$ cat src/rtl/mc_ctrl_if.sv
// Control/status bundle between the multicycle sequencer and the MIPS datapath.
// master = sequencer (drives mux selects and strobes), slave = datapath side.
interface mc_ctrl_if;
  logic [31:0] instr;
  logic        mem_ready;
  logic        alu_zero;
  logic        alu_overflow;
  logic [3:0]  alu_ctrl;
  logic        alu_srca_sel;
  logic [1:0]  alu_srcb_sel;
  logic        imm_zext;
  logic        iord;
  logic        mem_read;
  logic        mem_write;
  logic        ir_write;
  logic        pc_write;
  logic [1:0]  pc_src;
  logic        reg_write;
  logic        reg_dst;
  logic        mem_to_reg;
  logic        exc;
  logic [3:0]  state;

  modport master (
    input  instr, mem_ready, alu_zero, alu_overflow,
    output alu_ctrl, alu_srca_sel, alu_srcb_sel, imm_zext, iord, mem_read,
           mem_write, ir_write, pc_write, pc_src, reg_write, reg_dst,
           mem_to_reg, exc, state
  );

  modport slave (
    output instr, mem_ready, alu_zero, alu_overflow,
    input  alu_ctrl, alu_srca_sel, alu_srcb_sel, imm_zext, iord, mem_read,
           mem_write, ir_write, pc_write, pc_src, reg_write, reg_dst,
           mem_to_reg, exc, state
  );
endinterface

$ cat src/rtl/mc_ctrl.sv
// Multicycle MIPS sequencer: Moore controls from state+IR, 3..5 cycles per instruction.
// Memory states stall on mem_ready; a stall of MEM_TIMEOUT cycles diverts to the exception state.
module mc_ctrl #(
  parameter int unsigned MEM_TIMEOUT = 15
) (
  input logic       clk,
  input logic       rst_n,
  mc_ctrl_if.master bus
);

  typedef enum logic [3:0] {
    S_FETCH   = 4'd0,
    S_DECODE  = 4'd1,
    S_EXEC    = 4'd2,
    S_WB_ALU  = 4'd3,
    S_MEM_RD  = 4'd4,
    S_WB_MEM  = 4'd5,
    S_MEM_WR  = 4'd6,
    S_BR_CMP  = 4'd7,
    S_BR_TGT  = 4'd8,
    S_BR_TAKE = 4'd9,
    S_JUMP    = 4'd10,
    S_EXC     = 4'd11
  } state_t;

  typedef enum logic [2:0] {
    K_ILL, K_ALU, K_LW, K_SW, K_BEQ, K_BNE, K_J
  } kind_t;

  typedef struct packed {
    logic [3:0] state;
    logic [3:0] alu_ctrl;
    logic       alu_srca_sel;
    logic [1:0] alu_srcb_sel;
    logic       imm_zext;
    logic       iord;
    logic       mem_read;
    logic       mem_write;
    logic       ir_write;
    logic       pc_write;
    logic [1:0] pc_src;
    logic       reg_write;
    logic       reg_dst;
    logic       mem_to_reg;
    logic       exc;
  } ctl_t;

  state_t     state, state_n;
  logic [7:0] tmo_cnt;
  logic       eq;
  logic       waiting, tmo_hit;
  logic [5:0] op, funct;
  kind_t      kind;
  logic [3:0] dec_alu;
  logic [1:0] dec_srcb;
  logic       dec_zext, dec_rtype, dec_ovf;
  ctl_t       ctl;
  logic       unused_instr_bits;

  assign op                = bus.instr[31:26];
  assign funct             = bus.instr[5:0];
  assign unused_instr_bits = ^bus.instr[25:6];

  always_comb begin
    kind      = K_ILL;
    dec_alu   = 4'b0000;
    dec_srcb  = 2'd0;
    dec_zext  = 1'b0;
    dec_rtype = 1'b0;
    dec_ovf   = 1'b0;
    case (op)
      6'h00: begin
        kind      = K_ALU;
        dec_rtype = 1'b1;
        case (funct)
          6'h20: begin dec_alu = 4'b0010; dec_ovf = 1'b1; end
          6'h21: dec_alu = 4'b0011;
          6'h22: begin dec_alu = 4'b0100; dec_ovf = 1'b1; end
          6'h23: dec_alu = 4'b0101;
          6'h24: dec_alu = 4'b0000;
          6'h25: dec_alu = 4'b0001;
          6'h26: dec_alu = 4'b1110;
          6'h27: dec_alu = 4'b1111;
          6'h2A: dec_alu = 4'b0110;
          6'h2B: dec_alu = 4'b0111;
          6'h00: dec_alu = 4'b1000;
          6'h02: dec_alu = 4'b1001;
          6'h04: dec_alu = 4'b1010;
          6'h06: dec_alu = 4'b1011;
          default: kind = K_ILL;
        endcase
      end
      6'h08: begin kind = K_ALU; dec_alu = 4'b0010; dec_srcb = 2'd2; dec_ovf = 1'b1; end
      6'h09: begin kind = K_ALU; dec_alu = 4'b0011; dec_srcb = 2'd2; end
      6'h0A: begin kind = K_ALU; dec_alu = 4'b0110; dec_srcb = 2'd2; end
      6'h0B: begin kind = K_ALU; dec_alu = 4'b0111; dec_srcb = 2'd2; end
      6'h0C: begin kind = K_ALU; dec_alu = 4'b0000; dec_srcb = 2'd2; dec_zext = 1'b1; end
      6'h0D: begin kind = K_ALU; dec_alu = 4'b0001; dec_srcb = 2'd2; dec_zext = 1'b1; end
      6'h0E: begin kind = K_ALU; dec_alu = 4'b1110; dec_srcb = 2'd2; dec_zext = 1'b1; end
      6'h0F: begin kind = K_ALU; dec_alu = 4'b1100; dec_srcb = 2'd2; end
      6'h23: begin kind = K_LW;  dec_alu = 4'b0010; dec_srcb = 2'd2; end
      6'h2B: begin kind = K_SW;  dec_alu = 4'b0010; dec_srcb = 2'd2; end
      6'h04: kind = K_BEQ;
      6'h05: kind = K_BNE;
      6'h02: kind = K_J;
      default: kind = K_ILL;
    endcase
  end

  // The stall that would bring the counter up to the limit is the last one allowed.
  assign waiting = (state == S_FETCH) || (state == S_MEM_RD) || (state == S_MEM_WR);
  assign tmo_hit = waiting && !bus.mem_ready &&
                   (({1'b0, tmo_cnt} + 9'd1) == 9'(MEM_TIMEOUT));

  always_ff @(posedge clk) begin
    if (!rst_n) begin
      state   <= S_FETCH;
      tmo_cnt <= 8'd0;
      eq      <= 1'b0;
    end else begin
      state <= state_n;
      if (state_n != state)
        tmo_cnt <= 8'd0;
      else if (waiting && !bus.mem_ready)
        tmo_cnt <= tmo_cnt + 8'd1;
      if (state == S_BR_TGT)
        eq <= bus.alu_zero;
    end
  end

  always_comb begin
    state_n = state;
    ctl     = '0;
    case (state)
      S_FETCH: begin
        ctl.mem_read     = 1'b1;
        ctl.alu_srcb_sel = 2'd1;
        ctl.alu_ctrl     = 4'b0011;
        ctl.ir_write     = bus.mem_ready;
        if (bus.mem_ready) state_n = S_DECODE;
        else if (tmo_hit)  state_n = S_EXC;
      end
      S_DECODE: begin
        ctl.pc_write = 1'b1;
        case (kind)
          K_ALU, K_LW, K_SW: state_n = S_EXEC;
          K_BEQ, K_BNE:      state_n = S_BR_CMP;
          K_J:               state_n = S_JUMP;
          default:           state_n = S_EXC;
        endcase
      end
      S_EXEC: begin
        ctl.alu_srca_sel = 1'b1;
        ctl.alu_srcb_sel = dec_srcb;
        ctl.alu_ctrl     = dec_alu;
        ctl.imm_zext     = dec_zext;
        case (kind)
          K_ALU:   state_n = S_WB_ALU;
          K_LW:    state_n = S_MEM_RD;
          K_SW:    state_n = S_MEM_WR;
          default: state_n = S_FETCH;
        endcase
      end
      S_WB_ALU: begin
        ctl.reg_dst = dec_rtype;
        if (dec_ovf && bus.alu_overflow) begin
          state_n = S_EXC;
        end else begin
          ctl.reg_write = 1'b1;
          state_n       = S_FETCH;
        end
      end
      S_MEM_RD: begin
        ctl.iord     = 1'b1;
        ctl.mem_read = 1'b1;
        if (bus.mem_ready) state_n = S_WB_MEM;
        else if (tmo_hit)  state_n = S_EXC;
      end
      S_WB_MEM: begin
        ctl.reg_write  = 1'b1;
        ctl.mem_to_reg = 1'b1;
        state_n        = S_FETCH;
      end
      S_MEM_WR: begin
        ctl.iord      = 1'b1;
        ctl.mem_write = 1'b1;
        if (bus.mem_ready) state_n = S_FETCH;
        else if (tmo_hit)  state_n = S_EXC;
      end
      S_BR_CMP: begin
        ctl.alu_srca_sel = 1'b1;
        ctl.alu_ctrl     = 4'b0100;
        state_n          = S_BR_TGT;
      end
      S_BR_TGT: begin
        ctl.alu_srcb_sel = 2'd3;
        ctl.alu_ctrl     = 4'b0011;
        state_n          = S_BR_TAKE;
      end
      S_BR_TAKE: begin
        ctl.pc_write = ((kind == K_BEQ) && eq) || ((kind == K_BNE) && !eq);
        state_n      = S_FETCH;
      end
      S_JUMP: begin
        ctl.pc_write = 1'b1;
        ctl.pc_src   = 2'd2;
        state_n      = S_FETCH;
      end
      S_EXC: begin
        ctl.exc      = 1'b1;
        ctl.pc_write = 1'b1;
        ctl.pc_src   = 2'd3;
        state_n      = S_FETCH;
      end
      default: state_n = S_FETCH;
    endcase
    ctl.state = state;
    // Reset silences every strobe in the cycle it is applied, even mid-access.
    if (!rst_n) ctl = '0;
  end

  assign bus.state        = ctl.state;
  assign bus.alu_ctrl     = ctl.alu_ctrl;
  assign bus.alu_srca_sel = ctl.alu_srca_sel;
  assign bus.alu_srcb_sel = ctl.alu_srcb_sel;
  assign bus.imm_zext     = ctl.imm_zext;
  assign bus.iord         = ctl.iord;
  assign bus.mem_read     = ctl.mem_read;
  assign bus.mem_write    = ctl.mem_write;
  assign bus.ir_write     = ctl.ir_write;
  assign bus.pc_write     = ctl.pc_write;
  assign bus.pc_src       = ctl.pc_src;
  assign bus.reg_write    = ctl.reg_write;
  assign bus.reg_dst      = ctl.reg_dst;
  assign bus.mem_to_reg   = ctl.mem_to_reg;
  assign bus.exc          = ctl.exc;

endmodule

$ cat src/flat_wrapper.sv
// flat-port wrapper written by rule: the top's interface ports become plain ports
module mc_ctrl_flat 
#(
  parameter int unsigned MEM_TIMEOUT = 15
)
  (clk, rst_n, bus_instr, bus_mem_ready, bus_alu_zero, bus_alu_overflow, bus_alu_ctrl, bus_alu_srca_sel, bus_alu_srcb_sel, bus_imm_zext, bus_iord, bus_mem_read, bus_mem_write, bus_ir_write, bus_pc_write, bus_pc_src, bus_reg_write, bus_reg_dst, bus_mem_to_reg, bus_exc, bus_state);
  mc_ctrl_if bus_i ();
  input logic clk;
  input logic rst_n;
  input wire logic [$bits(bus_i.instr)-1:0] bus_instr;
  input wire logic [$bits(bus_i.mem_ready)-1:0] bus_mem_ready;
  input wire logic [$bits(bus_i.alu_zero)-1:0] bus_alu_zero;
  input wire logic [$bits(bus_i.alu_overflow)-1:0] bus_alu_overflow;
  output wire logic [$bits(bus_i.alu_ctrl)-1:0] bus_alu_ctrl;
  output wire logic [$bits(bus_i.alu_srca_sel)-1:0] bus_alu_srca_sel;
  output wire logic [$bits(bus_i.alu_srcb_sel)-1:0] bus_alu_srcb_sel;
  output wire logic [$bits(bus_i.imm_zext)-1:0] bus_imm_zext;
  output wire logic [$bits(bus_i.iord)-1:0] bus_iord;
  output wire logic [$bits(bus_i.mem_read)-1:0] bus_mem_read;
  output wire logic [$bits(bus_i.mem_write)-1:0] bus_mem_write;
  output wire logic [$bits(bus_i.ir_write)-1:0] bus_ir_write;
  output wire logic [$bits(bus_i.pc_write)-1:0] bus_pc_write;
  output wire logic [$bits(bus_i.pc_src)-1:0] bus_pc_src;
  output wire logic [$bits(bus_i.reg_write)-1:0] bus_reg_write;
  output wire logic [$bits(bus_i.reg_dst)-1:0] bus_reg_dst;
  output wire logic [$bits(bus_i.mem_to_reg)-1:0] bus_mem_to_reg;
  output wire logic [$bits(bus_i.exc)-1:0] bus_exc;
  output wire logic [$bits(bus_i.state)-1:0] bus_state;
  assign bus_i.instr = bus_instr;
  assign bus_i.mem_ready = bus_mem_ready;
  assign bus_i.alu_zero = bus_alu_zero;
  assign bus_i.alu_overflow = bus_alu_overflow;
  assign bus_alu_ctrl = bus_i.alu_ctrl;
  assign bus_alu_srca_sel = bus_i.alu_srca_sel;
  assign bus_alu_srcb_sel = bus_i.alu_srcb_sel;
  assign bus_imm_zext = bus_i.imm_zext;
  assign bus_iord = bus_i.iord;
  assign bus_mem_read = bus_i.mem_read;
  assign bus_mem_write = bus_i.mem_write;
  assign bus_ir_write = bus_i.ir_write;
  assign bus_pc_write = bus_i.pc_write;
  assign bus_pc_src = bus_i.pc_src;
  assign bus_reg_write = bus_i.reg_write;
  assign bus_reg_dst = bus_i.reg_dst;
  assign bus_mem_to_reg = bus_i.mem_to_reg;
  assign bus_exc = bus_i.exc;
  assign bus_state = bus_i.state;
  mc_ctrl #(.MEM_TIMEOUT(MEM_TIMEOUT)) u_core (.clk(clk), .rst_n(rst_n), .bus(bus_i));
endmodule
$ cat config.mk
export PLATFORM = ihp-sg13g2
export DESIGN_NAME = mc_ctrl_flat
export DESIGN_NICKNAME = d
export VERILOG_FILES = /design/src/rtl/mc_ctrl_if.sv /design/src/rtl/mc_ctrl.sv /design/src/flat_wrapper.sv
export SDC_FILE = /design/constraint.sdc
export NUM_CORES = 1
export LEC_CHECK = 0
export BUFFER_PORTS_ARGS = -buffer_cell sg13g2_buf_2
export CAP_MARGIN = 20
export CORE_MARGIN = 22
export CORE_UTILIZATION = 56
export CTS_BUF_LIST = sg13g2_buf_16
export CTS_CLUSTER_DIAMETER = 50
export CTS_CLUSTER_SIZE = 7
export DETAILED_ROUTE_END_ITERATION = 6
export PLACE_DENSITY = 0.95
export SLEW_MARGIN = 10
export SYNTH_ARGS = -nofsm -noshare
export SYNTH_HDL_FRONTEND = slang
export SYNTH_SLANG_ARGS = --single-unit
$ cat constraint.sdc
create_clock -name clk -period 4.2 [get_ports clk]
set_input_delay 0.42 -clock clk [delete_from_list [all_inputs] [get_ports clk]]
set_output_delay 0.42 -clock clk [all_outputs]
set_load 0.02 [all_outputs]
==> summary.txt <==
Run status
  – Status: finished, final reports clean

Power
  – Standby leakage power: 92.3 nW
  – Highest ir drop seen on vdd: 0.766 mV
  – Power density over the cells: 152 nW/um2

Synth
  – Number of synthesized register bits: 13
  – Synth cell types: 35
  – Post-synthesis share of cell area spent on xor and xnor gates: 6.81%
  – Area share of the largest cell type after synthesis: 24.9%
  – Commonest register cell after synthesis: dfrbpq_1
  – Cell types occupying the most area after synthesis: dfrbpq_1, nor2_1, a21oi_1
  – Dominant combinational cell family by area after synthesis: simple AND/OR/NAND/NOR gates
  – Simple-gate portion of the synthesized area: 40.1%
  – Synthesized instance count: 214
  – Share of synthesized area occupied by flip-flops and latches: 24.9%
  – Average footprint of a synthesized cell: 12.0 um2
  – Leading cell type by number of instances after synthesis: nor2_1
  – Multiplexer fraction of the synthesized cell area: 0.709%
  – Number of warnings printed during yosys synthesis: 1
  – Cell type with the highest aggregate area in the netlist: dfrbpq_1
  – Cell types with the highest counts after synthesis: nor2_1, a21oi_1, nand3_1
  – Mapped cell area: 2560 um2
  – Post-synthesis compound-gate area fraction: 18.6%

Floorplanning
  – Tapcells inserted: 0
  – Initial Utilization: 59.2%
  – Y dimension of the die: 112 um
  – Number of placement rows: 17
  – Io pins: 60
  – Overall die width: 112 um
  – Placeable Area: 4320 um2
  – Total die area: 12500 um2

Finish
  – Fill cell total of the finished layout: 216
  – Final design instance area without fill: 3080 um2
  – Final std cells w/o fill: 267
  – Total inserted antenna cells: 0
  – P&R area growth vs syn: 20.5%
  – Share of final-layout standard cells stronger than drive strength 1: 18.7%
  – NumNets Final: 305

Clock tree
  – CTS tree: built
  – Root buffer cell: buf_16
  – Maximum count of clock buffers along a single path: 2
  – Number of buffers created by CTS: 3
  – Buffer count from post-CTS setup fixing: 0
  – Count of hold-fix buffers inserted at cts: 0
  – Clock-pin slew reported for the worst setup and hold paths after clock tree synthesis: 20 ps
  – PostCTS Resize Cnt: 0
  – Number of clock sinks seen by CTS: 13
  – Clock latency on the worst-skew pair: 120 ps
  – Number of H-tree branching levels: 1

STA
  – Number of slew-limit violations in the final report: 0
  – Achievable clock frequency: 501 MHz
  – Unrepaired setup endpoints after global routing: false
  – Final critical-path share of the clock period: 47.5%
  – Final-layout setup total negative slack: 0 ps
  – Final worst hold slack: 335 ps
  – Number of max-fanout violations in the final report: 0
  – Final-report setup violation count: 0
  – Period minus WS final: 2000 ps
  – Post-Route Skew: 0.999 ps
  – Normalized max-slew margin: 85.9%
  – Fin. Hold Viols: 0
  – Slew at the pin closest to its max-slew limit: 353 ps

Setup path
  – Critical R2R Capture: u_core.tmo_cnt[1]
  – Startpoint type of the worst setup path: input port
  – Highest net fanout along the worst path: 8
  – Data arrival time of the critical path: 1980 ps
  – Path depth of the worst reg2reg path: 8
  – Type of the worst setup path: in -> reg
  – Timing startpoint of the critical path: bus_instr[31]
  – Endpoint class of the critical path: register
  – Timing endpoint of the critical path: u_core.tmo_cnt[1]
  – Setup slack on the worst flop-to-flop path: 2380 ps
  – Worst reg2reg path startpoint: u_core.state[3]
  – Worst Path Required: 4180 ps

Worst hold path
  – Worst min-delay path class: reg -> reg
  – Hold path cells: 2

Placed design
  – Total cell area at the placement stage: 2940 um2
  – HPWL after DPL: 4880 um
  – Input/output buffers: 39
  – Cells after DPL: 263
  – GP Congestion: 0.511

Global routing
  – Global-route wire length before repair: 9630 um
  – Total global-route track usage: 6.78%
  – Congestion Overflow GR: 0
  – Initial antenna violation count: 0
  – Largest net degree at the start of global routing: 9
  – Via count of the first global-routing pass: 1562

Routing
  – Routed len/inst: 23.2 um
  – Via count normalized by instance count: 6.27
  – Metal3 routed wirelength: 2640 um
  – Total number of vias: 1673
  – Total wire length: 6210 um
  – Total Metal4 wirelength after detailed routing: 319 um
  – Length of routed wiring on Metal2: 3250 um
  – Total iterations of the first detailed-routing run: 4
  – First-iteration detailed-routing DRC count: 121
  – Antenna-violating nets left: 0
  – Remaining design rule violation count: 0

Job
  – Number of max-cap violations: 0
area by class of cell:
type	instances	area (um2)	area share, %
Clock inverter	1	5.44	0.177
Sequential cell	13	637	20.7
Clock buffer	3	136	4.41
Multi-Input combinational cell	173	1690	54.9
Tie cell	13	94.3	3.06
Inverter	16	98.0	3.18
Timing Repair Buffer	48	419	13.6
metal layers:
layer | vias up | share of wire, % | GRT usage, %
Metal1 | 842 | - | -
Metal2 | 762 | 52 | 18.0
Metal3 | 69 | 42 | 9.91
Metal4 | 0 | 5.1 | 0.272
Metal5 | - | 0 | 0
where the power goes:
group | switching [mW] | internal (mW) | total (mW)
Clock | 0.0345 | 0.105 | 0.139
Combinational | 0.0941 | 0.0491 | 0.143
Sequential | 0.00742 | 0.179 | 0.187
flip-flops by register name, indices dropped and copies added (netlist names):
signal          cells
u_core.tmo_cnt      8
u_core.state        4
u_core.eq           1
stage by stage:
| stage | worst slack, ps | power, mW | util, % |
|---|---|---|---|
| after detailed placement | 2180 | 0.325 | 68.1 |
| after global routing | 2020 | 0.489 | 71.4 |
| after global placement | 2270 | 0.322 | 68.1 |
| after CTS | 2220 | 0.468 | 71.4 |
| after floorplan | 2550 | 0.286 | - |
| final | 2200 | 0.469 | 71.4 |
cell families (layout without fill, tap and decap cells):
kind of cell,count (synthesis),count (layout)
xor+xnor,12,12
simple gates,113,113
other cells,1,13
compound gates,47,47
flops,13,13
mux,1,1
buf+inv,27,68
critical path: stages:
cell and delay [ps]:
buf_2 80, or3_1 220, nor3_2 190, a22oi_1 90, a221oi_1 300, nand3b_1 200, xnor2_1 320, nor2_1 140
cell usage in the layout (no fill, tap or decap), drive strengths merged, types with 8 or more instances in the layout:
master	instances
o21ai	15
nand2b	11
tiehi	13
nor2	30
buf	51
nand2	14
dfrbpq	13
xnor2	8
nand3	16
inv	17
a21oi	21
nor3	9
how the worst min path moves through the flow:
| stage | start | to | slack, ps |
|---|---|---|---|
| 2_1_floorplan | u_core.eq | u_core.eq | 290 |
| 3_3_place_gp | u_core.eq | u_core.eq | 320 |
| 3_5_place_dp | u_core.eq | u_core.eq | 330 |
| 4_1_cts | u_core.eq | u_core.eq | 330 |
| 5_1_grt | u_core.eq | u_core.eq | 350 |
| 6_report | u_core.eq | u_core.eq | 340 |
(Power assumes the default switching activity.)
